This design was run with a modified .lib file in place of the original IHP SG13G2 PDK's. Gate delays, capacitances and power were changed (see the excerpt below), so these are not the results of the original IHP SG13G2. The PDK's .lef, .gds and wire RC files are unchanged.

## config.mk

```make
export PLATFORM = ihp-sg13g2
export DESIGN_NAME = rx_oversampled_frontend_flat
export DESIGN_NICKNAME = d
export VERILOG_FILES = /design/src/rtl/rx_oversampled_frontend_if.sv /design/src/rtl/rx_oversampled_frontend.sv /design/src/flat_wrapper.sv
export SDC_FILE = /design/constraint.sdc
export NUM_CORES = 1
export LEC_CHECK = 0
export BUFFER_PORTS_ARGS = -buffer_cell sg13g2_buf_4
export CORE_ASPECT_RATIO = 2
export CORE_UTILIZATION = 40
export CTS_BUF_LIST = sg13g2_buf_8
export DETAILED_ROUTE_END_ITERATION = 8
export LIB_FILES = /design/modified/sg13g2_stdcell_typ_1p20V_25C.lib
export MAX_ROUTING_LAYER = Metal4
export PLACE_DENSITY = 0.64
export SLEW_MARGIN = 20
export SYNTH_ARGS = -nofsm -noshare
export SYNTH_HDL_FRONTEND = slang
export SYNTH_SLANG_ARGS = --single-unit
```

## constraint.sdc

```tcl
create_clock -name clk_i -period 2.8 [get_ports clk_i]
set_input_delay 0.14 -clock clk_i [delete_from_list [all_inputs] [get_ports clk_i]]
set_output_delay 0.14 -clock clk_i [all_outputs]
set_load 0.005 [all_outputs]
```

## src/rtl/rx_oversampled_frontend_if.sv

```systemverilog
// Result bus from the UART receive front end to the RX FIFO / register block.
// The front end drives it through the master modport; consumers use slave.
interface rx_oversampled_frontend_if #(
   parameter int MAX_DATA_BITS = 9
);
   logic [MAX_DATA_BITS-1:0] data_o;
   logic                     parity_err_o;
   logic                     frame_err_o;
   logic                     break_o;
   logic                     valid_o;
   logic                     busy_o;

   modport master (
      output data_o, parity_err_o, frame_err_o, break_o, valid_o, busy_o
   );

   modport slave (
      input  data_o, parity_err_o, frame_err_o, break_o, valid_o, busy_o
   );
endinterface

```

## src/rtl/rx_oversampled_frontend.sv

```systemverilog
// UART receive front end: synchroniser, start validation, 5..MAX_DATA_BITS deserialiser,
// parity / framing / break detection. Optional 3-sample vote: define RX_MAJORITY_VOTE_EN.
module rx_oversampled_frontend #(
   parameter int SYNC_STAGES   = 3,
   parameter int MAX_DATA_BITS = 9,
   parameter int CLK_DIV_WIDTH = 16
) (
   input  logic                     clk_i,
   input  logic                     rst_ni,
   input  logic [CLK_DIV_WIDTH-1:0] cr_clk_div_i,
   input  logic [3:0]               cr_dbits_i,
   input  logic [1:0]               cr_p_i,
   input  logic                     cr_s_i,
   input  logic                     uart_rx_i,
   rx_oversampled_frontend_if.master res
);

   localparam logic [2:0] ST_IDLE      = 3'd0;
   localparam logic [2:0] ST_START     = 3'd1;
   localparam logic [2:0] ST_DATA      = 3'd2;
   localparam logic [2:0] ST_PARITY    = 3'd3;
   localparam logic [2:0] ST_STOP      = 3'd4;
   localparam logic [2:0] ST_WAIT_HIGH = 3'd5;

   logic [SYNC_STAGES-1:0]   sync_q;
   logic                     rx_s;
   logic                     smp;
   logic [2:0]               state_q;
   logic [CLK_DIV_WIDTH-1:0] div_in, div_q, baud_q;
   logic [3:0]               dbits_in, dbits_q, bit_q;
   logic [1:0]               par_q;
   logic                     stop2_q;
   logic [MAX_DATA_BITS-1:0] shreg_q, data_q;
   logic                     acc_q, any_one_q, stop_err_q;
   logic                     parity_err_q, frame_err_q, break_q, valid_q;
   logic                     tick;

   // NOTE: every sequential block uses non-blocking assignments so all flops update together.
   always_ff @(posedge clk_i or negedge rst_ni) begin
      if (!rst_ni) sync_q <= '1;
      else         sync_q <= {sync_q[SYNC_STAGES-2:0], uart_rx_i};
   end
   assign rx_s = sync_q[SYNC_STAGES-1];

`ifdef RX_MAJORITY_VOTE_EN
   // The stage ahead of rx_s already holds next cycle's rx_s, so the vote adds no latency.
   logic rx_prev_q;
   logic rx_next;
   assign rx_next = sync_q[SYNC_STAGES-2];
   always_ff @(posedge clk_i or negedge rst_ni) begin
      if (!rst_ni) rx_prev_q <= 1'b1;
      else         rx_prev_q <= rx_s;
   end
   assign smp = (rx_prev_q & rx_s) | (rx_s & rx_next) | (rx_prev_q & rx_next);
`else
   assign smp = rx_s;
`endif

   assign div_in   = (cr_clk_div_i < CLK_DIV_WIDTH'(4)) ? CLK_DIV_WIDTH'(4) : cr_clk_div_i;
   assign dbits_in = (cr_dbits_i < 4'd5)                ? 4'd5 :
                     (cr_dbits_i > 4'(MAX_DATA_BITS))   ? 4'(MAX_DATA_BITS) : cr_dbits_i;
   assign tick     = (baud_q == '0);

   always_ff @(posedge clk_i or negedge rst_ni) begin
      if (!rst_ni) begin
         state_q      <= ST_IDLE;
         div_q        <= '0;
         dbits_q      <= '0;
         par_q        <= '0;
         stop2_q      <= 1'b0;
         baud_q       <= '0;
         bit_q        <= '0;
         shreg_q      <= '0;
         acc_q        <= 1'b0;
         any_one_q    <= 1'b0;
         stop_err_q   <= 1'b0;
         data_q       <= '0;
         parity_err_q <= 1'b0;
         frame_err_q  <= 1'b0;
         break_q      <= 1'b0;
         valid_q      <= 1'b0;
      end else begin
         valid_q <= 1'b0;
         case (state_q)
            ST_IDLE: if (!rx_s) begin
               state_q <= ST_START;
               div_q   <= div_in;
               dbits_q <= dbits_in;
               par_q   <= cr_p_i;
               stop2_q <= cr_s_i;
               baud_q  <= (div_in >> 1) - 1'b1;
            end
            ST_START: begin
               if (!tick) baud_q <= baud_q - 1'b1;
               else if (smp) state_q <= ST_IDLE;
               else begin
                  state_q    <= ST_DATA;
                  baud_q     <= div_q - 1'b1;
                  bit_q      <= '0;
                  shreg_q    <= '0;
                  acc_q      <= (par_q == 2'b01);
                  any_one_q  <= 1'b0;
                  stop_err_q <= 1'b0;
               end
            end
            ST_DATA: begin
               if (!tick) baud_q <= baud_q - 1'b1;
               else begin
                  baud_q         <= div_q - 1'b1;
                  shreg_q[bit_q] <= smp;
                  acc_q          <= acc_q ^ smp;
                  any_one_q      <= any_one_q | smp;
                  if (bit_q == dbits_q - 4'd1) begin
                     bit_q   <= '0;
                     state_q <= (par_q != 2'b00) ? ST_PARITY : ST_STOP;
                  end else begin
                     bit_q <= bit_q + 4'd1;
                  end
               end
            end
            ST_PARITY: begin
               if (!tick) baud_q <= baud_q - 1'b1;
               else begin
                  baud_q    <= div_q - 1'b1;
                  acc_q     <= acc_q ^ smp;
                  any_one_q <= any_one_q | smp;
                  state_q   <= ST_STOP;
               end
            end
            ST_STOP: begin
               if (!tick) baud_q <= baud_q - 1'b1;
               else begin
                  baud_q <= div_q - 1'b1;
                  if (bit_q == {3'b000, stop2_q}) begin
                     valid_q      <= 1'b1;
                     data_q       <= shreg_q;
                     parity_err_q <= (par_q != 2'b00) & acc_q;
                     frame_err_q  <= stop_err_q | ~smp;
                     break_q      <= ~(any_one_q | smp);
                     // A low final stop means the line may be held in break; wait for it to rise.
                     state_q      <= smp ? ST_IDLE : ST_WAIT_HIGH;
                  end else begin
                     stop_err_q <= stop_err_q | ~smp;
                     any_one_q  <= any_one_q | smp;
                     bit_q      <= bit_q + 4'd1;
                  end
               end
            end
            ST_WAIT_HIGH: if (rx_s) state_q <= ST_IDLE;
            default: state_q <= ST_IDLE;
         endcase
      end
   end

   assign res.data_o       = data_q;
   assign res.parity_err_o = parity_err_q;
   assign res.frame_err_o  = frame_err_q;
   assign res.break_o      = break_q;
   assign res.valid_o      = valid_q;
   assign res.busy_o       = (state_q != ST_IDLE);

endmodule

```

## src/flat_wrapper.sv

```systemverilog
// flat-port wrapper written by rule: the top's interface ports become plain ports
module rx_oversampled_frontend_flat 
#(
   parameter int SYNC_STAGES   = 3,
   parameter int MAX_DATA_BITS = 9,
   parameter int CLK_DIV_WIDTH = 16
)
  (clk_i, rst_ni, cr_clk_div_i, cr_dbits_i, cr_p_i, cr_s_i, uart_rx_i, res_data_o, res_parity_err_o, res_frame_err_o, res_break_o, res_valid_o, res_busy_o);
  rx_oversampled_frontend_if #(.MAX_DATA_BITS(MAX_DATA_BITS)) res_i ();
  input  logic clk_i;
  input  logic rst_ni;
  input  logic [CLK_DIV_WIDTH-1:0] cr_clk_div_i;
  input  logic [3:0] cr_dbits_i;
  input  logic [1:0] cr_p_i;
  input  logic cr_s_i;
  input  logic uart_rx_i;
  output wire logic [$bits(res_i.data_o)-1:0] res_data_o;
  output wire logic [$bits(res_i.parity_err_o)-1:0] res_parity_err_o;
  output wire logic [$bits(res_i.frame_err_o)-1:0] res_frame_err_o;
  output wire logic [$bits(res_i.break_o)-1:0] res_break_o;
  output wire logic [$bits(res_i.valid_o)-1:0] res_valid_o;
  output wire logic [$bits(res_i.busy_o)-1:0] res_busy_o;
  assign res_data_o = res_i.data_o;
  assign res_parity_err_o = res_i.parity_err_o;
  assign res_frame_err_o = res_i.frame_err_o;
  assign res_break_o = res_i.break_o;
  assign res_valid_o = res_i.valid_o;
  assign res_busy_o = res_i.busy_o;
  rx_oversampled_frontend #(.SYNC_STAGES(SYNC_STAGES), .MAX_DATA_BITS(MAX_DATA_BITS), .CLK_DIV_WIDTH(CLK_DIV_WIDTH)) u_core (.clk_i(clk_i), .rst_ni(rst_ni), .cr_clk_div_i(cr_clk_div_i), .cr_dbits_i(cr_dbits_i), .cr_p_i(cr_p_i), .cr_s_i(cr_s_i), .uart_rx_i(uart_rx_i), .res(res_i));
endmodule
```

## ihp-sg13g2_excerpts/config.mk

```make
# Excerpt of ihp-sg13g2/config.mk
# The design's config.mk overrides what is set with ?=.
export DONT_USE_CELLS += \
sg13g2_lgcp_1 \
sg13g2_sighold \
sg13g2_slgcp_1 \
sg13g2_dfrbp_2
export IO_PLACER_V ?= Metal2
export IO_PLACER_H ?= Metal3
export CORE_MARGIN ?= 17.5
export PLACE_DENSITY ?= 0.65
export MIN_ROUTING_LAYER    ?= Metal2
export MAX_ROUTING_LAYER    ?= Metal5
```

## ihp-sg13g2_excerpts/tech.lef

```lef
# Excerpt of ihp-sg13g2/lef/sg13g2_tech.lef
LAYER Metal2
  TYPE ROUTING ;
  DIRECTION VERTICAL ;
  PITCH 0.48 ;
  WIDTH 0.20 ;
END Metal2
LAYER Metal3
  TYPE ROUTING ;
  DIRECTION HORIZONTAL ;
  PITCH 0.42 ;
  WIDTH 0.20 ;
END Metal3
LAYER Metal4
  TYPE ROUTING ;
  DIRECTION VERTICAL ;
  PITCH 0.48 ;
  WIDTH 0.20 ;
END Metal4
LAYER Metal5
  TYPE ROUTING ;
  DIRECTION HORIZONTAL ;
  PITCH 0.42 ;
  WIDTH 0.20 ;
END Metal5
# Excerpt of ihp-sg13g2/lef/sg13g2_stdcell.lef
SITE CoreSite
  CLASS CORE ;
  SIZE 0.48 BY 3.78 ;
END CoreSite
```

## ihp-sg13g2_excerpts/setRC.tcl

```tcl
# Excerpt of ihp-sg13g2/setRC.tcl
# Resistance in kohm and capacitance in pF, per um of wire. Final timing uses extracted values instead.
set_layer_rc -layer Metal2 -resistance 2.53519E-03 -capacitance 1.69121E-04
set_layer_rc -layer Metal3 -resistance 1.54329E-03 -capacitance 1.82832E-04
set_layer_rc -layer Metal4 -resistance 6.31424E-04 -capacitance 1.66454E-04
set_layer_rc -layer Metal5 -resistance 6.84051E-04 -capacitance 8.57431E-05
set_wire_rc -signal -resistance 2.07259E-03 -capacitance 1.73072E-04
set_wire_rc -clock -resistance 2.48603E-03 -capacitance 1.44812E-04
```

## ihp-sg13g2_excerpts/modified/cells.lib

```liberty
/* modified .lib: these are not the original PDK's values */
/* Excerpt of the modified library that the flow read. It holds, for a selection of cell families,
   the type with the most total area after synthesis (run 1). Some cells of the worst setup path
   after synthesis (run 1) are included. Delay tables are given for some arcs of that path, cut to
   the rows and columns near its slews and loads. Of an arc's conditions, only those that set its
   delay on the path are kept. The other tables are samples, cut to their first index points. Other
   cells, attributes and tables are omitted. */
/* /design/modified/sg13g2_stdcell_typ_1p20V_25C.lib (modified) */
library (sg13g2_stdcell_typ_1p20V_25C) {
  delay_model : table_lookup;
  capacitive_load_unit (1,pf);
  leakage_power_unit : "1pW";
  time_unit : "1ns";
  voltage_unit : "1V";
  input_threshold_pct_fall : 50;
  input_threshold_pct_rise : 50;
  nom_voltage : 1.2;
  output_threshold_pct_fall : 50;
  output_threshold_pct_rise : 50;
  slew_lower_threshold_pct_fall : 20;
  slew_lower_threshold_pct_rise : 20;
  slew_upper_threshold_pct_fall : 80;
  slew_upper_threshold_pct_rise : 80;
  power_lut_template (POWER_7x7ds1) {
    variable_1 : input_transition_time;
    variable_2 : total_output_net_capacitance;
  }
  lu_table_template (TIMING_DELAY_7x7ds1) {
    variable_1 : input_net_transition;
    variable_2 : total_output_net_capacitance;
  }
  power_lut_template (passive_POWER_7x1ds1) {
    variable_1 : input_transition_time;
  }
  cell (sg13g2_a21oi_1) {
    area : 9.072;
    cell_leakage_power : 153.399;
    pin (Y) {
      direction : "output";
      function : "!((A1*A2)+B1)";
    }
    pin (A1) {
      direction : "input";
      capacitance : 0.00434004;
    }
    pin (A2) {
      direction : "input";
      capacitance : 0.00439127;
    }
    pin (B1) {
      direction : "input";
      capacitance : 0.00414474;
    }
  }
  cell (sg13g2_a221oi_1) {
    area : 14.5152;
    pin (Y) {
      direction : "output";
      function : "!((A1*A2)+(B1*B2)+C1)";
      timing () {
        related_pin : "B2";
        timing_sense : negative_unate;
        timing_type : combinational;
        when : "(A1 * !A2 * B1 * !C1)";
        cell_rise (TIMING_DELAY_7x7ds1) {
          index_1 ("0.0186, 0.0966");
          index_2 ("0.001, 0.0234");
          values ( \
            "0.113776, 0.325314", \
            "0.144443, 0.357845" \
          );
        }
      }
    }
    pin (A1) {
      direction : "input";
      capacitance : 0.00427183;
    }
    pin (A2) {
      direction : "input";
      capacitance : 0.00432356;
    }
    pin (B1) {
      direction : "input";
      capacitance : 0.00421132;
    }
    pin (B2) {
      direction : "input";
      capacitance : 0.00434965;
    }
    pin (C1) {
      direction : "input";
      capacitance : 0.0041125;
    }
  }
  cell (sg13g2_and2_1) {
    area : 9.072;
    cell_leakage_power : 367.419;
    pin (X) {
      direction : "output";
      function : "(A*B)";
      timing () {
        related_pin : "A";
        timing_sense : positive_unate;
        timing_type : combinational;
        cell_rise (TIMING_DELAY_7x7ds1) {
          index_1 ("0.0186, 0.0966");
          index_2 ("0.001, 0.0234, 0.039");
          values ( \
            "0.0437563, 0.0891541, 0.117998", \
            "0.0650016, 0.111042, 0.139836" \
          );
        }
      }
    }
    pin (A) {
      direction : "input";
      capacitance : 0.00373756;
    }
    pin (B) {
      direction : "input";
      capacitance : 0.0037281;
    }
  }
  cell (sg13g2_buf_1) {
    area : 7.2576;
    cell_leakage_power : 190.848;
    pin (X) {
      direction : "output";
      function : "A";
    }
    pin (A) {
      direction : "input";
      capacitance : 0.00289714;
    }
  }
  cell (sg13g2_buf_4) {
    area : 14.5152;
    pin (X) {
      direction : "output";
      function : "A";
      timing () {
        related_pin : "A";
        timing_sense : positive_unate;
        timing_type : combinational;
        cell_rise (TIMING_DELAY_7x7ds1) {
          index_1 ("0.0966, 0.174");
          index_2 ("0.001, 0.0936");
          values ( \
            "0.127195, 0.21397", \
            "0.160538, 0.250107" \
          );
        }
      }
    }
    pin (A) {
      direction : "input";
      capacitance : 0.00473875;
    }
  }
  cell (sg13g2_dfrbpq_1) {
    area : 48.9888;
    cell_leakage_power : 796.405;
    pin (Q) {
      direction : "output";
      function : "IQ";
      timing () {
        related_pin : "CLK";
        timing_sense : non_unate;
        timing_type : rising_edge;
        cell_rise (TIMING_DELAY_7x7ds1) {
          index_1 ("0.0186, 0.0966");
          index_2 ("0.001, 0.0234, 0.039");
          values ( \
            "0.115671, 0.163951, 0.196005", \
            "0.143473, 0.192179, 0.224319" \
          );
        }
      }
    }
    pin (CLK) {
      direction : "input";
      capacitance : 0.00354519;
      internal_power () {
        rise_power (passive_POWER_7x1ds1) {
          index_1 ("0.0186, 0.0966");
          values ( \
            "0.00773276, 0.00746235" \
          );
        }
      }
    }
    pin (D) {
      direction : "input";
      capacitance : 0.00181711;
    }
    pin (RESET_B) {
      direction : "input";
      capacitance : 0.00651092;
    }
    ff (IQ,IQN) {
      clear : "RESET_B'";
      clocked_on : "CLK";
      next_state : "D";
    }
  }
  cell (sg13g2_inv_1) {
    area : 5.4432;
    cell_leakage_power : 79.384;
    pin (Y) {
      direction : "output";
      function : "!(A)";
      timing () {
        related_pin : "A";
        timing_sense : negative_unate;
        timing_type : combinational;
        cell_rise (TIMING_DELAY_7x7ds1) {
          index_1 ("0.0186, 0.0966");
          index_2 ("0.001, 0.0234");
          values ( \
            "0.0150122, 0.0619747", \
            "0.0290784, 0.0929867" \
          );
        }
      }
    }
    pin (A) {
      direction : "input";
      capacitance : 0.00432985;
    }
  }
  cell (sg13g2_mux2_1) {
    area : 18.144;
    cell_leakage_power : 549.336;
    pin (X) {
      direction : "output";
      function : "(!S*A0)+(S*A1)";
      timing () {
        related_pin : "A1";
        timing_sense : positive_unate;
        timing_type : combinational;
        cell_fall (TIMING_DELAY_7x7ds1) {
          index_1 ("0.0186, 0.0966");
          index_2 ("0.001, 0.0234");
          values ( \
            "0.114452, 0.202686", \
            "0.151837, 0.241236" \
          );
        }
      }
      internal_power () {
        related_pin : "S";
        rise_power (POWER_7x7ds1) {
          index_1 ("0.0186, 0.0966");
          index_2 ("0.001, 0.0234");
          values ( \
            "0.0108014, 0.0112543", \
            "0.0106927, 0.0111226" \
          );
        }
      }
    }
    pin (A0) {
      direction : "input";
      capacitance : 0.00339227;
    }
    pin (A1) {
      direction : "input";
      capacitance : 0.00351922;
    }
    pin (S) {
      direction : "input";
      capacitance : 0.00616138;
    }
  }
  cell (sg13g2_nand2_1) {
    area : 7.2576;
    cell_leakage_power : 210.426;
    pin (Y) {
      direction : "output";
      function : "!(A*B)";
      timing () {
        related_pin : "B";
        timing_sense : negative_unate;
        timing_type : combinational;
        cell_fall (TIMING_DELAY_7x7ds1) {
          index_1 ("0.0186, 0.0966");
          index_2 ("0.001, 0.0234");
          values ( \
            "0.0276981, 0.101258", \
            "0.0471586, 0.130397" \
          );
        }
      }
    }
    pin (A) {
      direction : "input";
      capacitance : 0.00366513;
    }
    pin (B) {
      direction : "input";
      capacitance : 0.00378221;
    }
  }
  cell (sg13g2_nor2_1) {
    area : 7.2576;
    cell_leakage_power : 151.75;
    pin (Y) {
      direction : "output";
      function : "!(A+B)";
    }
    pin (A) {
      direction : "input";
      capacitance : 0.00307109;
    }
    pin (B) {
      direction : "input";
      capacitance : 0.00294825;
    }
  }
  cell (sg13g2_nor4_2) {
    area : 21.7728;
    pin (Y) {
      direction : "output";
      function : "!(A+B+C+D)";
      timing () {
        related_pin : "A";
        timing_sense : negative_unate;
        timing_type : combinational;
        cell_rise (TIMING_DELAY_7x7ds1) {
          index_1 ("0.0186, 0.0966, 0.174");
          index_2 ("0.001, 0.0468, 0.078");
          values ( \
            "0.083403, 0.289585, 0.42787", \
            "0.102495, 0.30909, 0.447871", \
            "0.114986, 0.32374, 0.462679" \
          );
        }
      }
    }
    pin (A) {
      direction : "input";
      capacitance : 0.00581647;
    }
    pin (B) {
      direction : "input";
      capacitance : 0.00577433;
    }
    pin (C) {
      direction : "input";
      capacitance : 0.00572878;
    }
    pin (D) {
      direction : "input";
      capacitance : 0.00558931;
    }
  }
  cell (sg13g2_o21ai_1) {
    area : 9.072;
    cell_leakage_power : 255.813;
    pin (Y) {
      direction : "output";
      function : "!((A1+A2)*B1)";
      timing () {
        related_pin : "A1";
        timing_sense : negative_unate;
        timing_type : combinational;
        cell_rise (TIMING_DELAY_7x7ds1) {
          index_1 ("0.0186, 0.0966");
          index_2 ("0.001, 0.0234");
          values ( \
            "0.0721888, 0.241517", \
            "0.102976, 0.276515" \
          );
        }
      }
      internal_power () {
        related_pin : "B1";
        rise_power (POWER_7x7ds1) {
          index_1 ("0.0186, 0.0966");
          index_2 ("0.001, 0.0234, 0.039");
          values ( \
            "0.00158805, 0.00206962, 0.00206247", \
            "0.00144423, 0.0018483, 0.00188484" \
          );
        }
      }
    }
    pin (A1) {
      direction : "input";
      capacitance : 0.00411329;
    }
    pin (A2) {
      direction : "input";
      capacitance : 0.00407553;
    }
    pin (B1) {
      direction : "input";
      capacitance : 0.00391575;
    }
  }
  cell (sg13g2_or3_1) {
    area : 12.7008;
    cell_leakage_power : 271.888;
    pin (X) {
      direction : "output";
      function : "(A+B+C)";
      timing () {
        related_pin : "A";
        timing_sense : positive_unate;
        timing_type : combinational;
        cell_rise (TIMING_DELAY_7x7ds1) {
          index_1 ("0.0186, 0.0966, 0.174");
          index_2 ("0.001, 0.0234, 0.039");
          values ( \
            "0.0497084, 0.101792, 0.135448", \
            "0.0811903, 0.133577, 0.167203", \
            "0.102594, 0.155822, 0.189418" \
          );
        }
      }
    }
    pin (A) {
      direction : "input";
      capacitance : 0.00272394;
    }
    pin (B) {
      direction : "input";
      capacitance : 0.00265401;
    }
    pin (C) {
      direction : "input";
      capacitance : 0.00252323;
    }
  }
  cell (sg13g2_xnor2_1) {
    area : 14.5152;
    cell_leakage_power : 418.749;
    pin (Y) {
      direction : "output";
      function : "!(A^B)";
      timing () {
        related_pin : "A";
        timing_sense : positive_unate;
        timing_type : combinational;
        when : "B";
        cell_fall (TIMING_DELAY_7x7ds1) {
          index_1 ("0.0186, 0.0966, 0.174");
          index_2 ("0.001, 0.0234");
          values ( \
            "0.0704811, 0.16627", \
            "0.105667, 0.201657", \
            "0.128872, 0.225336" \
          );
        }
      }
    }
    pin (A) {
      direction : "input";
      capacitance : 0.00685858;
    }
    pin (B) {
      direction : "input";
      capacitance : 0.00620774;
    }
  }
}
```

# results with the modified .lib
# After elaboration in Yosys (flattened, before gate mapping)
# Cells that the tools add are included.
[totals] output_inout_bits=14 word_cells=125 register_bits=74 inputBits=26
[classes] eq_ne=20 n_lt_le_gt_ge=5 mux=50 bitwise_logic=6 addsub=5 reduce_logical=22
[ops] operator="$mux W16" n=5
[ops] operator="$pmux W16 S3" n=1
[ops] operator="$mux W4" n=8
[ops] operator="$sub A16 B1 Y16 const B" n=2
[ops] operator="$mux W3" n=10
[ops] operator="$mux W9" n=3
[ops] operator="$pmux W3 S6" n=1
[ops] operator="$pmux W9 S2" n=1
[ops] operator="$logic_not A16 Y1" n=1
[ops] operator="$lt A16 B3 Y1 const B" n=1
[ops] operator="$ne A2 B1 Y1 const B" n=8
[ops] operator="$sub A15 B1 Y16 const B" n=1
[ops] operator="$mux W1" n=14
[ops] operator="$pmux W4 S3" n=1
[ops] operator="$reduce_and A6 Y1" n=2
[ops] operator="$reduce_bool A3 Y1" n=4
[ops] operator="$bwmux W9" n=1
[ops] operator="$reduce_and A4 Y1" n=2
[ops] operator="$reduce_and A8 Y1" n=1
[ops] operator="$reduce_bool A2 Y1" n=4
[ops] operator="$eq A3 B2 Y1 const B" n=2
[ops] operator="$eq A3 B3 Y1 const B" n=2
[ops] operator="$ne A2 B2 Y1 const B" n=3
[ops] operator="$reduce_and A3 Y1" n=2
[ops] operator="25 further kinds" n=28

# Logic depth before layout (Yosys ltp)
# Gate-level depths: netlist (run 1).
[depth] ltp_word=7 mapped_depth=9 ltp_nobuf=8

# Worst setup path after synthesis (run 1)
# Ideal clock, no wire load.
[synth_path] kind="in2reg" start="input port cr_clk_div_i[11]" end="register u_core.baud_q[7]" path_slack_ns=1.444 setup_time_ns=0.092 arrival_time_ns=1.263 stages=8 path_cell_list="nor4_2 nand4_1 a21o_2 a221oi_1 buf_4 nand2_1 xnor2_1 mux2_1"
[synth_between] elab_chain_len=5
[synth_lines] item="start, declared" line="flat_wrapper.sv:12" rtl="input logic [CLK_DIV_WIDTH-1:0] cr_clk_div_i;"
[synth_lines] item="$lt A16 B3 Y1" line="rx_oversampled_frontend.sv:59" rtl="assign div_in = (cr_clk_div_i < CLK_DIV_WIDTH'(4)) ? CLK_DIV_WIDTH'(4) : cr_clk_div_i;"
[synth_lines] item="$mux W16" line="rx_oversampled_frontend.sv:59"
[synth_lines] item="$sub A15 B1 Y16" line="rx_oversampled_frontend.sv:91" rtl="baud_q <= (div_in >> 1) - 1'b1;"
[synth_lines] item="$mux W16" line="rx_oversampled_frontend.sv:85" rtl="ST_IDLE: if (!rx_s) begin"
[synth_lines] item="$pmux W16 S3" line="rx_oversampled_frontend.sv:84" rtl="case (state_q)"
[synth_lines] item="end signal, assigned" line="rx_oversampled_frontend.sv:91"
[synth_lines] item="end signal, assigned" line="rx_oversampled_frontend.sv:94" rtl="if (!tick) baud_q <= baud_q - 1'b1;"
[synth_lines] item="end signal, assigned" line="rx_oversampled_frontend.sv:98" rtl="baud_q <= div_q - 1'b1;"
[synth_lines] item="end, declared" line="rx_oversampled_frontend.sv:29" rtl="logic [CLK_DIV_WIDTH-1:0] div_in, div_q, baud_q;"
# No other way between the ends. The select of a mux whose other input is x is not followed.
# A chain may end at the register's enable or synchronous reset.

# Worst setup path after layout (run 1)
[layout_path] start="register u_core.state_q[1]" end="register u_core.baud_q[5]"
[layout_between] elab_chain_len=4 elab_cells_between_ends=11 classes_between="eq/ne: 6; mux: 1; reduce/logical: 4"
[layout_lines] item="start, declared" line="rx_oversampled_frontend.sv:28" rtl="logic [2:0] state_q;"
[layout_lines] item="start signal, assigned" line="rx_oversampled_frontend.sv:115" rtl="state_q <= (par_q != 2'b00) ? ST_PARITY : ST_STOP;"
[layout_lines] item="start signal, assigned" line="rx_oversampled_frontend.sv:141" rtl="state_q <= smp ? ST_IDLE : ST_WAIT_HIGH;"
[layout_lines] item="$eq A3 B2 Y1 or $eq A3 B3 Y1 (tied branches)" line="rx_oversampled_frontend.sv:84"
[layout_lines] item="$reduce_or A3 Y1 (no line)"
[layout_lines] item="$reduce_bool A3 Y1 (no line)"
[layout_lines] item="$reduce_and A3 Y1 (no line)"
# Several ways; a longest one is shown, not always the timed one.

# Use of the excerpt's cells after synthesis (run 1)
[synth_cell_usage] cell="dfrbpq_1" n=74 area_um2=3625.2
[synth_cell_usage] cell="mux2_1" n=36 area_um2=653.2
[synth_cell_usage] cell="o21ai_1" n=65 area_um2=589.7
[synth_cell_usage] cell="a21oi_1" n=38 area_um2=344.7
[synth_cell_usage] cell="nor2_1" n=39 area_um2=283.0
[synth_cell_usage] cell="nand2_1" n=34 area_um2=246.8
[synth_cell_usage] cell="inv_1" n=22 area_um2=119.8
[synth_cell_usage] cell="nor4_2" n=5 area_um2=108.9
[synth_cell_usage] cell="buf_1" n=14 area_um2=101.6
[synth_cell_usage] cell="and2_1" n=8 area_um2=72.6
[synth_cell_usage] cell="xnor2_1" n=5 area_um2=72.6
[synth_cell_usage] cell="buf_4" n=4 area_um2=58.1
[synth_cell_usage] cell="or3_1" n=4 area_um2=50.8
[synth_cell_usage] cell="a221oi_1" n=2 area_um2=29.0
[synth_cell_usage] cell="types not in the excerpt (19)" n=120 area_um2=1273.3
[synth_cell_usage] cell="total" n=470 area_um2=7629.2

# Cell delays on the worst setup path before layout (run 1)
# Ideal clock, no wire load.
[synth_launch] kind="in2reg" port_arrival_ns=0.1400
[synth_arcs] cell="nor4_2" pins="A -> Y" edges="fall -> rise" input_slew_ns=0.0000 load_pF=0.0040 cell_delay_ns=0.0921 out_arrival_ns=0.2321
[synth_arcs] cell="nand4_1" pins="B -> Y" edges="rise -> fall" input_slew_ns=0.0715 load_pF=0.0192 cell_delay_ns=0.1871 out_arrival_ns=0.4192
[synth_arcs] cell="a21o_2" pins="A2 -> X" edges="fall -> fall" input_slew_ns=0.1912 load_pF=0.0158 cell_delay_ns=0.2245 out_arrival_ns=0.6437
[synth_arcs] cell="a221oi_1" pins="B2 -> Y" edges="fall -> rise" input_slew_ns=0.0548 load_pF=0.0049 cell_delay_ns=0.1654 out_arrival_ns=0.8090
[synth_arcs] cell="buf_4" pins="A -> X" edges="rise -> rise" input_slew_ns=0.1402 load_pF=0.0279 cell_delay_ns=0.1716 out_arrival_ns=0.9807
[synth_arcs] cell="nand2_1" pins="B -> Y" edges="rise -> fall" input_slew_ns=0.0558 load_pF=0.0068 cell_delay_ns=0.0573 out_arrival_ns=1.0380
[synth_arcs] cell="xnor2_1" pins="A -> Y" edges="fall -> fall" input_slew_ns=0.0462 load_pF=0.0035 cell_delay_ns=0.0935 out_arrival_ns=1.1314
[synth_arcs] cell="mux2_1" pins="A1 -> X" edges="fall -> fall" input_slew_ns=0.0484 load_pF=0.0018 cell_delay_ns=0.1320 out_arrival_ns=1.2635
[synth_capture] arrival_time_ns=1.2635 required_ns=2.7080 path_slack_ns=1.4445

# results with the modified .lib
==> out/metrics.csv, run 1 <==
stage,metric,value,unit
grt,global-route wire length before repair,24.0,mm
sta,worst slew pin tran,0.554,ns
clocking,CTS Sinks,74,
synthesis,dominant cells by area after synthesis,"dfrbpq_1 48%, mux2_1 8.6%, o21ai_1 7.7%",
critical_path,WP data arrival,2.15,ns
status,failing checks,max-fanout violations,
clocking,CTS H-Tree Depth,4,
layout,number of antenna diodes,0,
sta,TNS Setup,0,ns
layout,share of layout cells above drive strength 1,0.129,
floorplan,starting density of the core,0.408,
clocking,clk buf depth,2,
critical_path,CP max stage delay,0.50,ns
sta,hold slack,0.0266,ns
detailed_routing,First-pass DRT Iterations,4,
power_and_ir_drop,Pleak,1060,nW
power_and_ir_drop,Pwr Density,335,nW/um2
synthesis,synth unique cells,33,
critical_path,critical path endpoint category,flop,
floorplan,tap cells,0,
clocking,CTS tree,done,
synthesis,Synth Warn #,1,
sta,Final Hold Violating Endpoints,0,
sta,max-fanout violation count,1,
clocking,post_cts resized,0,
grt,pin count of the biggest net entering global routing,17,
grt,antenna violations before repair,0,
floorplan,Die Wd,133,um
critical_path,CP max-delay cell,a221oi_1,
floorplan,# rows,51,
grt,vias in the first global route,3637,
grt,gr ovfl total,0,
critical_path,Worst EP required,3.00,ns
placed_design,GPL Wtd Cong,0.619,
floorplan,Die Y,230,um
clocking,root buffer cell,buf_8,
detailed_routing,1st-iter DRT viols,279,
detailed_routing,final WL,15.1,mm
placed_design,number of buffers added on ports,39,
synthesis,Seq cells post-synth,74,
synthesis,predominant post-synthesis flop cell,dfrbpq_1,
synthesis,Synth Area per Inst,16.2,um2
grt,total track usage,0.101,
critical_path,CP top delay family,compound AO/OA/AOI/OAI gates,
power_and_ir_drop,Logic pwr share,0.257,
clocking,Clock Latency Late Sink,0.29,ns
layout,Area Growth Syn to Fin,13.2,%
synthesis,Post-Syn Instances,470,
detailed_routing,antenna-violating nets left,0,
run,maxcap violations,0,
critical_path,critical setup path kind,reg2reg,
synthesis,post-synthesis cell area,7630,um2
clocking,"CTS clk-pin slew, worst paths",0.04,ns
detailed_routing,Post-route DRC,0,
synthesis,Yosys top cell area share,0.475,
synthesis,biggest area consumer among synthesized cells,dfrbpq_1,
sta,Final Max Slew Viols,0,
floorplan,Die Area,30600,um2
power_and_ir_drop,Clock power frac,0.245,
clocking,total CTS buffers,17,
synthesis,post-synthesis sequential area ratio,0.475,
critical_path,CP bufs+invs,2,
critical_path,Setup crit start kind,flop,
sta,final worst path period need,1.95,ns
power_and_ir_drop,Sw Share,0.328,
layout,"most common cell after layout, fill and taps aside",dfrbpq_1,
layout,most frequent cells in the layout,"74 x dfrbpq_1, 65 x o21ai_1, 39 x nor2_1, 39 x buf_4",
critical_path,CP cell instances,nor3_2 -> buf_1 -> buf_1 -> nor2_1 -> o21ai_1 -> a221oi_1 -> o21ai_1 -> a22oi_1 -> a21oi_1,
power_and_ir_drop,peak supply drop,2.81,mV
floorplan,# IOs,40,
detailed_routing,routed len/inst,28.0,um
sta,relative slew slack,0.779,
layout,Final nets,563,
sta,RSZ-0062 raised after global routing,false,
status,run status,"finished, violations left",
detailed_routing,total number of vias,3684,
power_and_ir_drop,Switching Power,950,uW
sta,Tcrit/Tclk final,0.696,
floorplan,core box area,18700,um2
min_path,Hold Path Class,in2reg,
sta,clock skew,0.0128,ns
critical_path,Crit Path Max Fanout,8,
sta,Final setup viols,0,
power_and_ir_drop,Internal,1.94,mW
placed_design,DP HPWL,12.0,mm
detailed_routing,vias per cell,6.81,
synthesis,Syn Nets,496,
power_and_ir_drop,Flop pwr share,0.499,
sta,Max Freq,513,MHz
Yosys cell counts (6+ instances only):
cell type and count:
nor2b_1 16, buf_1 14, a21oi_1 38, and2_1 8, a22oi_1 10, inv_1 22
nor2_1 39, nand4_1 12, nor3_1 14, buf_2 11, nand3_1 12, nand2_1 34
nand2b_1 7, nor4_1 6, dfrbpq_1 74, mux2_1 36, o21ai_1 65
power by group through the flow:
stage	combinational (mW)	clock (mW)	sequential, mW
floorplan	0.596	0	1.39
global placement	0.722	0	1.45
detailed placement	0.735	0	1.45
CTS	0.739	0.726	1.44
global route	0.825	0.769	1.47
finish	0.743	0.708	1.44
worst register-to-register path, stage delays in order (launching register included):
cell	delay (ns)
dfrbpq_1	0.19
nor3_2	0.07
buf_1	0.16
buf_1	0.24
nor2_1	0.08
o21ai_1	0.14
a221oi_1	0.50
o21ai_1	0.21
a22oi_1	0.16
a21oi_1	0.10
timing repair:
item	4_1_cts	5_1_grt
setup buffers	0	0
hold endpoints to repair	1	0
hold buffers	1	0
cells by family after synthesis:
kind of cell           share of synthesized area
AND/OR/NAND/NOR                            0.218
AO/OA/AOI/OAI                              0.149
flip-flops                                 0.475
buffers and inverters                     0.0528
multiplexers                              0.0856
XOR/XNOR                                  0.0190
flip-flops by register name, summed over array words and instances (netlist names):
name and flops:
u_core.baud_q 16, u_core.div_q 16, u_core.res.data_o 9, u_core.shreg_q 9
u_core.bit_q 4, u_core.dbits_q 4, u_core.state_q 3, u_core.sync_q 3
u_core.par_q 2, u_core.acc_q 1, u_core.any_one_q 1, u_core.res.break_o 1
u_core.res.frame_err_o 1, u_core.res.parity_err_o 1, u_core.res.valid_o 1, u_core.stop2_q 1
u_core.stop_err_q 1
routing by layer:
metal | track usage | part of all wire | vias to the layer above | wire [um]
Metal5 | - | 0 | - | 0
Metal4 | 0.000621 | 0.063 | 0 | 956
Metal3 | 0.0863 | 0.35 | 137 | 5260
Metal2 | 0.220 | 0.59 | 1699 | 8930
Metal1 | - | - | 1848 | -
through the flow:
step | utilization | std cells | cell area, um2 | worst slack (ns) | total power, mW
floorplan | - | 470 | 7630 | 1.44 | 1.99
global placement | 0.438 | 517 | 8190 | 0.917 | 2.17
detailed placement | 0.438 | 517 | 8190 | 0.899 | 2.19
CTS | 0.462 | 541 | 8640 | 0.898 | 2.91
global route | 0.462 | 541 | 8640 | 0.735 | 3.06
finish | 0.462 | 541 | 8640 | 0.851 | 2.89
final cells by class:
class | count | area, um2
fillers | 1128 | 10100
flip-flops and latches | 74 | 3630
multi-input cells | 344 | 3600
repair buffers | 78 | 858
clock buffers | 17 | 401
inverters | 22 | 120
clock inverters | 6 | 32.7
worst paths after layout:
| path | start | to | slack [ns] | cells past startpoint |
|---|---|---|---|---|
| setup / recovery | u_core.state_q[1]$_DFFE_PN0P_ | u_core.baud_q[5]$_DFFE_PN0P_ | 0.85 | 9 |
| hold / removal | cr_clk_div_i[0] | u_core.div_q[0]$_DFFE_PN0P_ | 0.03 | 3 |
| setup reg to reg | u_core.state_q[1]$_DFFE_PN0P_ | u_core.baud_q[5]$_DFFE_PN0P_ | 0.85 | 9 |
| hold reg to reg | u_core.sync_q[1]$_DFF_PN1_ | u_core.sync_q[2]$_DFF_PN1_ | 0.14 | 0 |
| max in group asynchronous | rst_ni | u_core.shreg_q[3]$_DFFE_PN0P_ | 2.01 | 3 |
| min in group asynchronous | rst_ni | u_core.div_q[4]$_DFFE_PN0P_ | 0.05 | 1 |
No activity file was read; power rests on OpenSTA's default activity.
==> inputs of run 2 (changes only) <==
--- a/config.mk
+++ b/config.mk
@@ -12,7 +12,7 @@
 export DETAILED_ROUTE_END_ITERATION = 8
 export LIB_FILES = /design/modified/sg13g2_stdcell_typ_1p20V_25C.lib
 export MAX_ROUTING_LAYER = Metal4
-export PLACE_DENSITY = 0.64
+export PLACE_DENSITY = 0.67
 export SLEW_MARGIN = 20
 export SYNTH_ARGS = -nofsm -noshare
 export SYNTH_HDL_FRONTEND = slang
==> constraint.sdc (replaced) <==
create_clock -name clk_i -period 1.65 [get_ports clk_i]
set_input_delay 0.0825 -clock clk_i [delete_from_list [all_inputs] [get_ports clk_i]]
set_output_delay 0.0825 -clock clk_i [all_outputs]
set_load 0.005 [all_outputs]
# results with the modified .lib
==> run 2 against run 1 <==
  * Via count increased by 7.0%
  * Critical path type is now in2reg
  * The flow still finishes with violations (max-fanout violations)
  * Sequential share of layout area decreased by 2.7 points
  * Design area increased by 6.7%
  * Worst hold slack improved by 0.0018 ns
  * Utilization increased by 3.1 points
==> out/metrics.csv, run 2 (same netlist as run 1, synthesis figures left out) <==
stage,metric,value,unit
clocking,root buffer cell,buf_8,
sta,worst setup margin,0.0576,ns
sta,final worst path period need,1.59,ns
placed_design,"Cell Area, Placed",8390,um2
layout,share of layout cells above drive strength 1,0.144,
sta,Final Max Slew Viols,0,
grt,total track usage,0.102,
critical_path,WP data arrival,1.79,ns
grt,GRT Metal4 Usage,0.00435,
detailed_routing,First-pass DRT Iterations,5,
layout,Fillers,1085,
grt,vias in the first global route,3713,
clocking,clk buf depth,2,
layout,number of antenna diodes,0,
status,run status,"finished, violations left",
floorplan,Die Area,30600,um2
floorplan,core box area,18700,um2
clocking,CTS H-Tree Depth,4,
layout,"most common cell after layout, fill and taps aside",dfrbpq_1,
grt,pin count of the biggest net entering global routing,17,
sta,worst slew pin tran,0.308,ns
floorplan,Die Y,230,um
sta,relative slew slack,0.877,
floorplan,# rows,51,
layout,most frequent cells in the layout,"74 x dfrbpq_1, 65 x o21ai_1, 58 x buf_1, 41 x buf_4, 39 x nor2_1",
sta,Max Freq,628,MHz
status,failing checks,max-fanout violations,
layout,post-route cell area,9220,um2
detailed_routing,routed len/inst,26.5,um
critical_path,Setup crit start kind,input port,
grt,global-route wire length before repair,24.7,mm
floorplan,starting density of the core,0.408,
detailed_routing,total number of vias,3941,
detailed_routing,Post-route DRC,0,
power_and_ir_drop,Pwr Density,545,nW/um2
floorplan,Die Wd,133,um
grt,grt peak-use layer,Metal2,
grt,antenna violations before repair,0,
sta,Tcrit/Tclk final,0.965,
layout,Largest regs,"u_core.baud_q: 16 flops, u_core.div_q: 16 flops",
clocking,CTS Sinks,74,
sta,max-fanout violation count,1,
sta,clock skew,0.00469,ns
clocking,CTS tree,done,
critical_path,Crit Path Max Fanout,6,
detailed_routing,final WL,15.7,mm
placed_design,number of buffers added on ports,39,
sta,Final Hold Violating Endpoints,0,
clocking,total CTS buffers,17,
floorplan,tap cells,0,
floorplan,# IOs,40,
run,maxcap violations,0,
detailed_routing,antenna-violating nets left,0,
clocking,"CTS clk-pin slew, worst paths",0.04,ns
detailed_routing,1st-iter DRT viols,355,
sta,hold slack,0.0285,ns
detailed_routing,vias per cell,6.66,
sta,Final setup viols,0,
critical_path,Reg2Reg Setup Slack,0.09,ns
placed_design,GPL Wtd Cong,0.598,
clocking,Clock Latency Late Sink,0.29,ns
critical_path,critical setup path kind,in2reg,
critical_path,Worst EP required,1.85,ns
layout,Area Growth Syn to Fin,20.9,%
placed_design,DP HPWL,12.3,mm
grt,gr ovfl total,0,
grt,Metal2 GRT Util,0.223,
power_and_ir_drop,Pleak,1030,nW
grt,grt Metal3 use,0.0849,
critical_path,critical path endpoint category,flop,
min_path,Hold Path Class,in2reg,
placed_design,dpl ws,0.0232,ns
layout,Final nets,614,
power_and_ir_drop,peak supply drop,4.82,mV
## run 2: cell count changes in the layout (fill, tap and decap cells not counted), sizes merged
cell         delta
buf            +35
dlygate4sd3    +16
## run 2: final timing paths
kind,start,depth (start not counted),endpoint
min in group asynchronous,rst_ni,2,u_core.div_q[14]$_DFFE_PN0P_
setup reg to reg,u_core.state_q[2]$_DFFE_PN0P_,9,u_core.baud_q[3]$_DFFE_PN0P_
setup / recovery,cr_clk_div_i[8],11,u_core.baud_q[3]$_DFFE_PN0P_
max in group asynchronous,rst_ni,4,u_core.res.break_o$_DFFE_PN0P_
hold / removal,cr_clk_div_i[5],2,u_core.div_q[5]$_DFFE_PN0P_
hold reg to reg,u_core.sync_q[1]$_DFF_PN1_,0,u_core.sync_q[2]$_DFF_PN1_
## run 2: report_power, final
part / internal, mW / switching (mW) / total (mW)
clock: 0.619 / 0.570 / 1.19
sequential: 2.14 / 0.308 / 2.45
combinational: 0.595 / 0.794 / 1.39
total: 3.36 / 1.67 / 5.03
## run 2: repair_timing
item	in CTS	in global routing
hold buffers	14	3
gates resized for setup	0	2
setup buffers	0	15
setup endpoints to repair	0	14
hold endpoints to repair	16	3
## run 2: final cells by class
type | count | area [um2] | area share
flip-flops and latches | 74 | 3630 | 0.393
inverters | 22 | 120 | 0.0130
multi-input cells | 344 | 3600 | 0.391
clock buffers | 17 | 401 | 0.0435
clock inverters | 6 | 32.7 | 0.00354
repair buffers | 129 | 1440 | 0.156
## run 2: per-layer routing
metal | wire, um | vias up
Metal1 | - | 1949
Metal2 | 9280 | 1804
Metal3 | 5290 | 188
Metal4 | 1150 | 0
Metal5 | 0 | -
## run 2: per-stage QoR
step,utilization,std cells,TNS [ns],power [mW]
4_1_cts,0.484,574,0,4.99
6_report,0.493,592,0,5.03
3_5_place_dp,0.449,537,0,3.76
3_3_place_gp,0.449,536,0,3.70
5_1_grt,0.493,592,-0.244,5.32
2_1_floorplan,-,470,0,3.37
## run 2: worst max-delay path: stages
cell and delay [ns]:
dlygate4sd3_1 0.41, buf_4 0.10, nor4_2 0.10, nand4_1 0.14, a21o_2 0.22, a221oi_1 0.19
buf_2 0.18, buf_1 0.12, o21ai_1 0.11, nand3_1 0.06, nor2b_1 0.07
==> inputs of run 3 (changes only) <==
--- a/config.mk
+++ b/config.mk
@@ -11,9 +11,8 @@
 export CTS_BUF_LIST = sg13g2_buf_8
 export DETAILED_ROUTE_END_ITERATION = 8
 export LIB_FILES = /design/modified/sg13g2_stdcell_typ_1p20V_25C.lib
-export MAX_ROUTING_LAYER = Metal4
 export PLACE_DENSITY = 0.67
-export SLEW_MARGIN = 20
+export SLEW_MARGIN = 5
 export SYNTH_ARGS = -nofsm -noshare
 export SYNTH_HDL_FRONTEND = slang
 export SYNTH_SLANG_ARGS = --single-unit
# results with the modified .lib
==> run 3 against run 2 <==
  * The run still ends with max-fanout violations unresolved
  * Worst setup slack gained 0.0026 ns
  * Critical path type unchanged
  * Flip-flop and latch count is the same
  * Fmax up 0.16%
  * Largest power group unchanged
  * First-iteration DRC count fell by 0.85%
  * Sequential share of layout area down 0.062 points
  * Global-route usage down 2.9 points
==> out/metrics.csv, run 3 (same netlist as run 1, synthesis figures left out) <==
stage,metric,value,unit
status,run status,"finished, violations left",
status,failing checks,max-fanout violations,
clocking,clk buf depth,2,
critical_path,critical path endpoint category,flop,
critical_path,Crit Path Max Fanout,6,
sta,relative slew slack,0.876,
power_and_ir_drop,Pwr Density,544,nW/um2
layout,final core occ,0.494,
clocking,"CTS clk-pin slew, worst paths",0.04,ns
detailed_routing,vias per cell,6.60,
clocking,CTS Sinks,74,
layout,register area,3630,um2
layout,most frequent cells in the layout,"74 x dfrbpq_1, 65 x o21ai_1, 58 x buf_1, 42 x buf_4, 39 x nor2_1",
clocking,root buffer cell,buf_8,
layout,Final nets,615,
clocking,total CTS buffers,17,
power_and_ir_drop,Pleak,1030,nW
critical_path,FF-to-FF path depth,9,
sta,final worst path period need,1.59,ns
power_and_ir_drop,Logic pwr share,0.277,
detailed_routing,1st-iter DRT viols,352,
layout,post-route cell area,9240,um2
floorplan,Die Area,30600,um2
sta,hold slack,0.0269,ns
power_and_ir_drop,Flop pwr share,0.487,
run,maxcap violations,0,
power_and_ir_drop,Switching Power,1.67,mW
critical_path,Setup crit start kind,input port,
sta,Tcrit/Tclk final,0.964,
placed_design,DP HPWL,12.3,mm
floorplan,# rows,51,
layout,Fillers,1083,
placed_design,placed insts,537,
floorplan,# IOs,40,
floorplan,Die Wd,133,um
grt,pin count of the biggest net entering global routing,17,
critical_path,CP bufs+invs,4,
critical_path,CP top delay family,buffers and inverters,
critical_path,WP data arrival,1.79,ns
layout,Area Growth Syn to Fin,21.0,%
critical_path,critical path depth,11,
min_path,Hold Path Class,in2reg,
grt,antenna violations before repair,0,
power_and_ir_drop,Internal,3.36,mW
layout,share of layout cells above drive strength 1,0.145,
sta,clock skew,0.00258,ns
detailed_routing,routed len/inst,26.5,um
floorplan,Die Y,230,um
layout,post-route insts no fill,593,
critical_path,Worst EP required,1.85,ns
grt,global-route wire length before repair,24.7,mm
critical_path,critical setup path kind,in2reg,
sta,Final Max Slew Viols,0,
grt,total track usage,0.0733,
grt,vias in the first global route,3671,
sta,worst slew pin tran,0.310,ns
sta,TNS Setup,0,ns
power_and_ir_drop,Clock power frac,0.237,
placed_design,"Cell Area, Placed",8390,um2
grt,gr ovfl total,0,
detailed_routing,total number of vias,3914,
sta,Final Hold Violating Endpoints,0,
floorplan,core box area,18700,um2
layout,"most common cell after layout, fill and taps aside",dfrbpq_1,
detailed_routing,Post-route DRC,0,
power_and_ir_drop,peak supply drop,4.82,mV
clocking,CTS tree,done,
layout,Largest regs,"u_core.baud_q: 16 flops, u_core.div_q: 16 flops",
floorplan,starting density of the core,0.408,
clocking,CTS H-Tree Depth,4,
detailed_routing,final WL,15.7,mm
critical_path,CP cell instances,dlygate4sd3_1 -> buf_4 -> nor4_2 -> nand4_1 -> a21o_2 -> a221oi_1 -> buf_2 -> buf_1 -> o21ai_1 -> nand3_1 -> nor2b_1,
layout,number of antenna diodes,0,
placed_design,GPL Wtd Cong,0.484,
sta,Final setup viols,0,
placed_design,number of buffers added on ports,39,
layout,footprint of the multi-input gates,3600,um2
detailed_routing,First-pass DRT Iterations,5,
clocking,Clock Latency Late Sink,0.29,ns
detailed_routing,antenna-violating nets left,0,
min_path,Hold Crit Depth,2,
critical_path,CP max stage delay,0.41,ns
power_and_ir_drop,Sw Share,0.332,
critical_path,CP max-delay cell,dlygate4sd3_1,
sta,max-fanout violation count,1,
floorplan,tap cells,0,
sta,Max Freq,629,MHz
==> run 3: metal layers <==
layer | global-route usage | wire, um
Metal2 | 0.222 | 9250
Metal3 | 0.0846 | 5270
Metal4 | 0.00590 | 1170
Metal5 | 0 | 0
==> run 3: what timing repair did <==
| item | in CTS | in global routing |
|---|---|---|
| setup buffers | 0 | 16 |
| hold buffers | 14 | 3 |
| setup endpoints to repair | 0 | 14 |
| endpoints found under the hold margin | 16 | 3 |
| resized for setup | 0 | 2 |
==> run 3: power by group through the flow <==
| stage | Combinational [mW] | Clock [mW] | Sequential [mW] |
|---|---|---|---|
| after floorplan | 1.01 | 0 | 2.36 |
| after global placement | 1.26 | 0 | 2.44 |
| after detailed placement | 1.30 | 0 | 2.46 |
| after CTS | 1.33 | 1.22 | 2.44 |
| after global routing | 1.54 | 1.29 | 2.49 |
| final | 1.39 | 1.19 | 2.45 |
==> run 3: stage by stage <==
step	worst slack (ns)	power [mW]
after detailed placement	0.0232	3.76
after CTS	0.00855	4.99
after floorplan	0.339	3.37
final	0.0601	5.03
after global placement	0.0743	3.70
after global routing	-0.0597	5.32
==> run 3: layout make-up <==
type	count	share of cell area
clock inverters	6	0.00354
repair buffers	130	0.158
clock buffers	17	0.0434
inverters	22	0.0130
flip-flops and latches	74	0.393
multi-input cells	344	0.390
==> run 3: final timing paths <==
kind                                          startpoint                            endpoint  slack, ns
setup reg to reg           u_core.state_q[2]$_DFFE_PN0P_        u_core.baud_q[3]$_DFFE_PN0P_       0.08
hold / removal                           cr_clk_div_i[5]         u_core.div_q[5]$_DFFE_PN0P_       0.03
hold reg to reg               u_core.sync_q[1]$_DFF_PN1_          u_core.sync_q[2]$_DFF_PN1_       0.14
min in group asynchronous                         rst_ni         u_core.div_q[0]$_DFFE_PN0P_       0.43
setup / recovery                         cr_clk_div_i[8]        u_core.baud_q[3]$_DFFE_PN0P_       0.06
max in group asynchronous                         rst_ni  u_core.res.frame_err_o$_DFFE_PN0P_       0.61
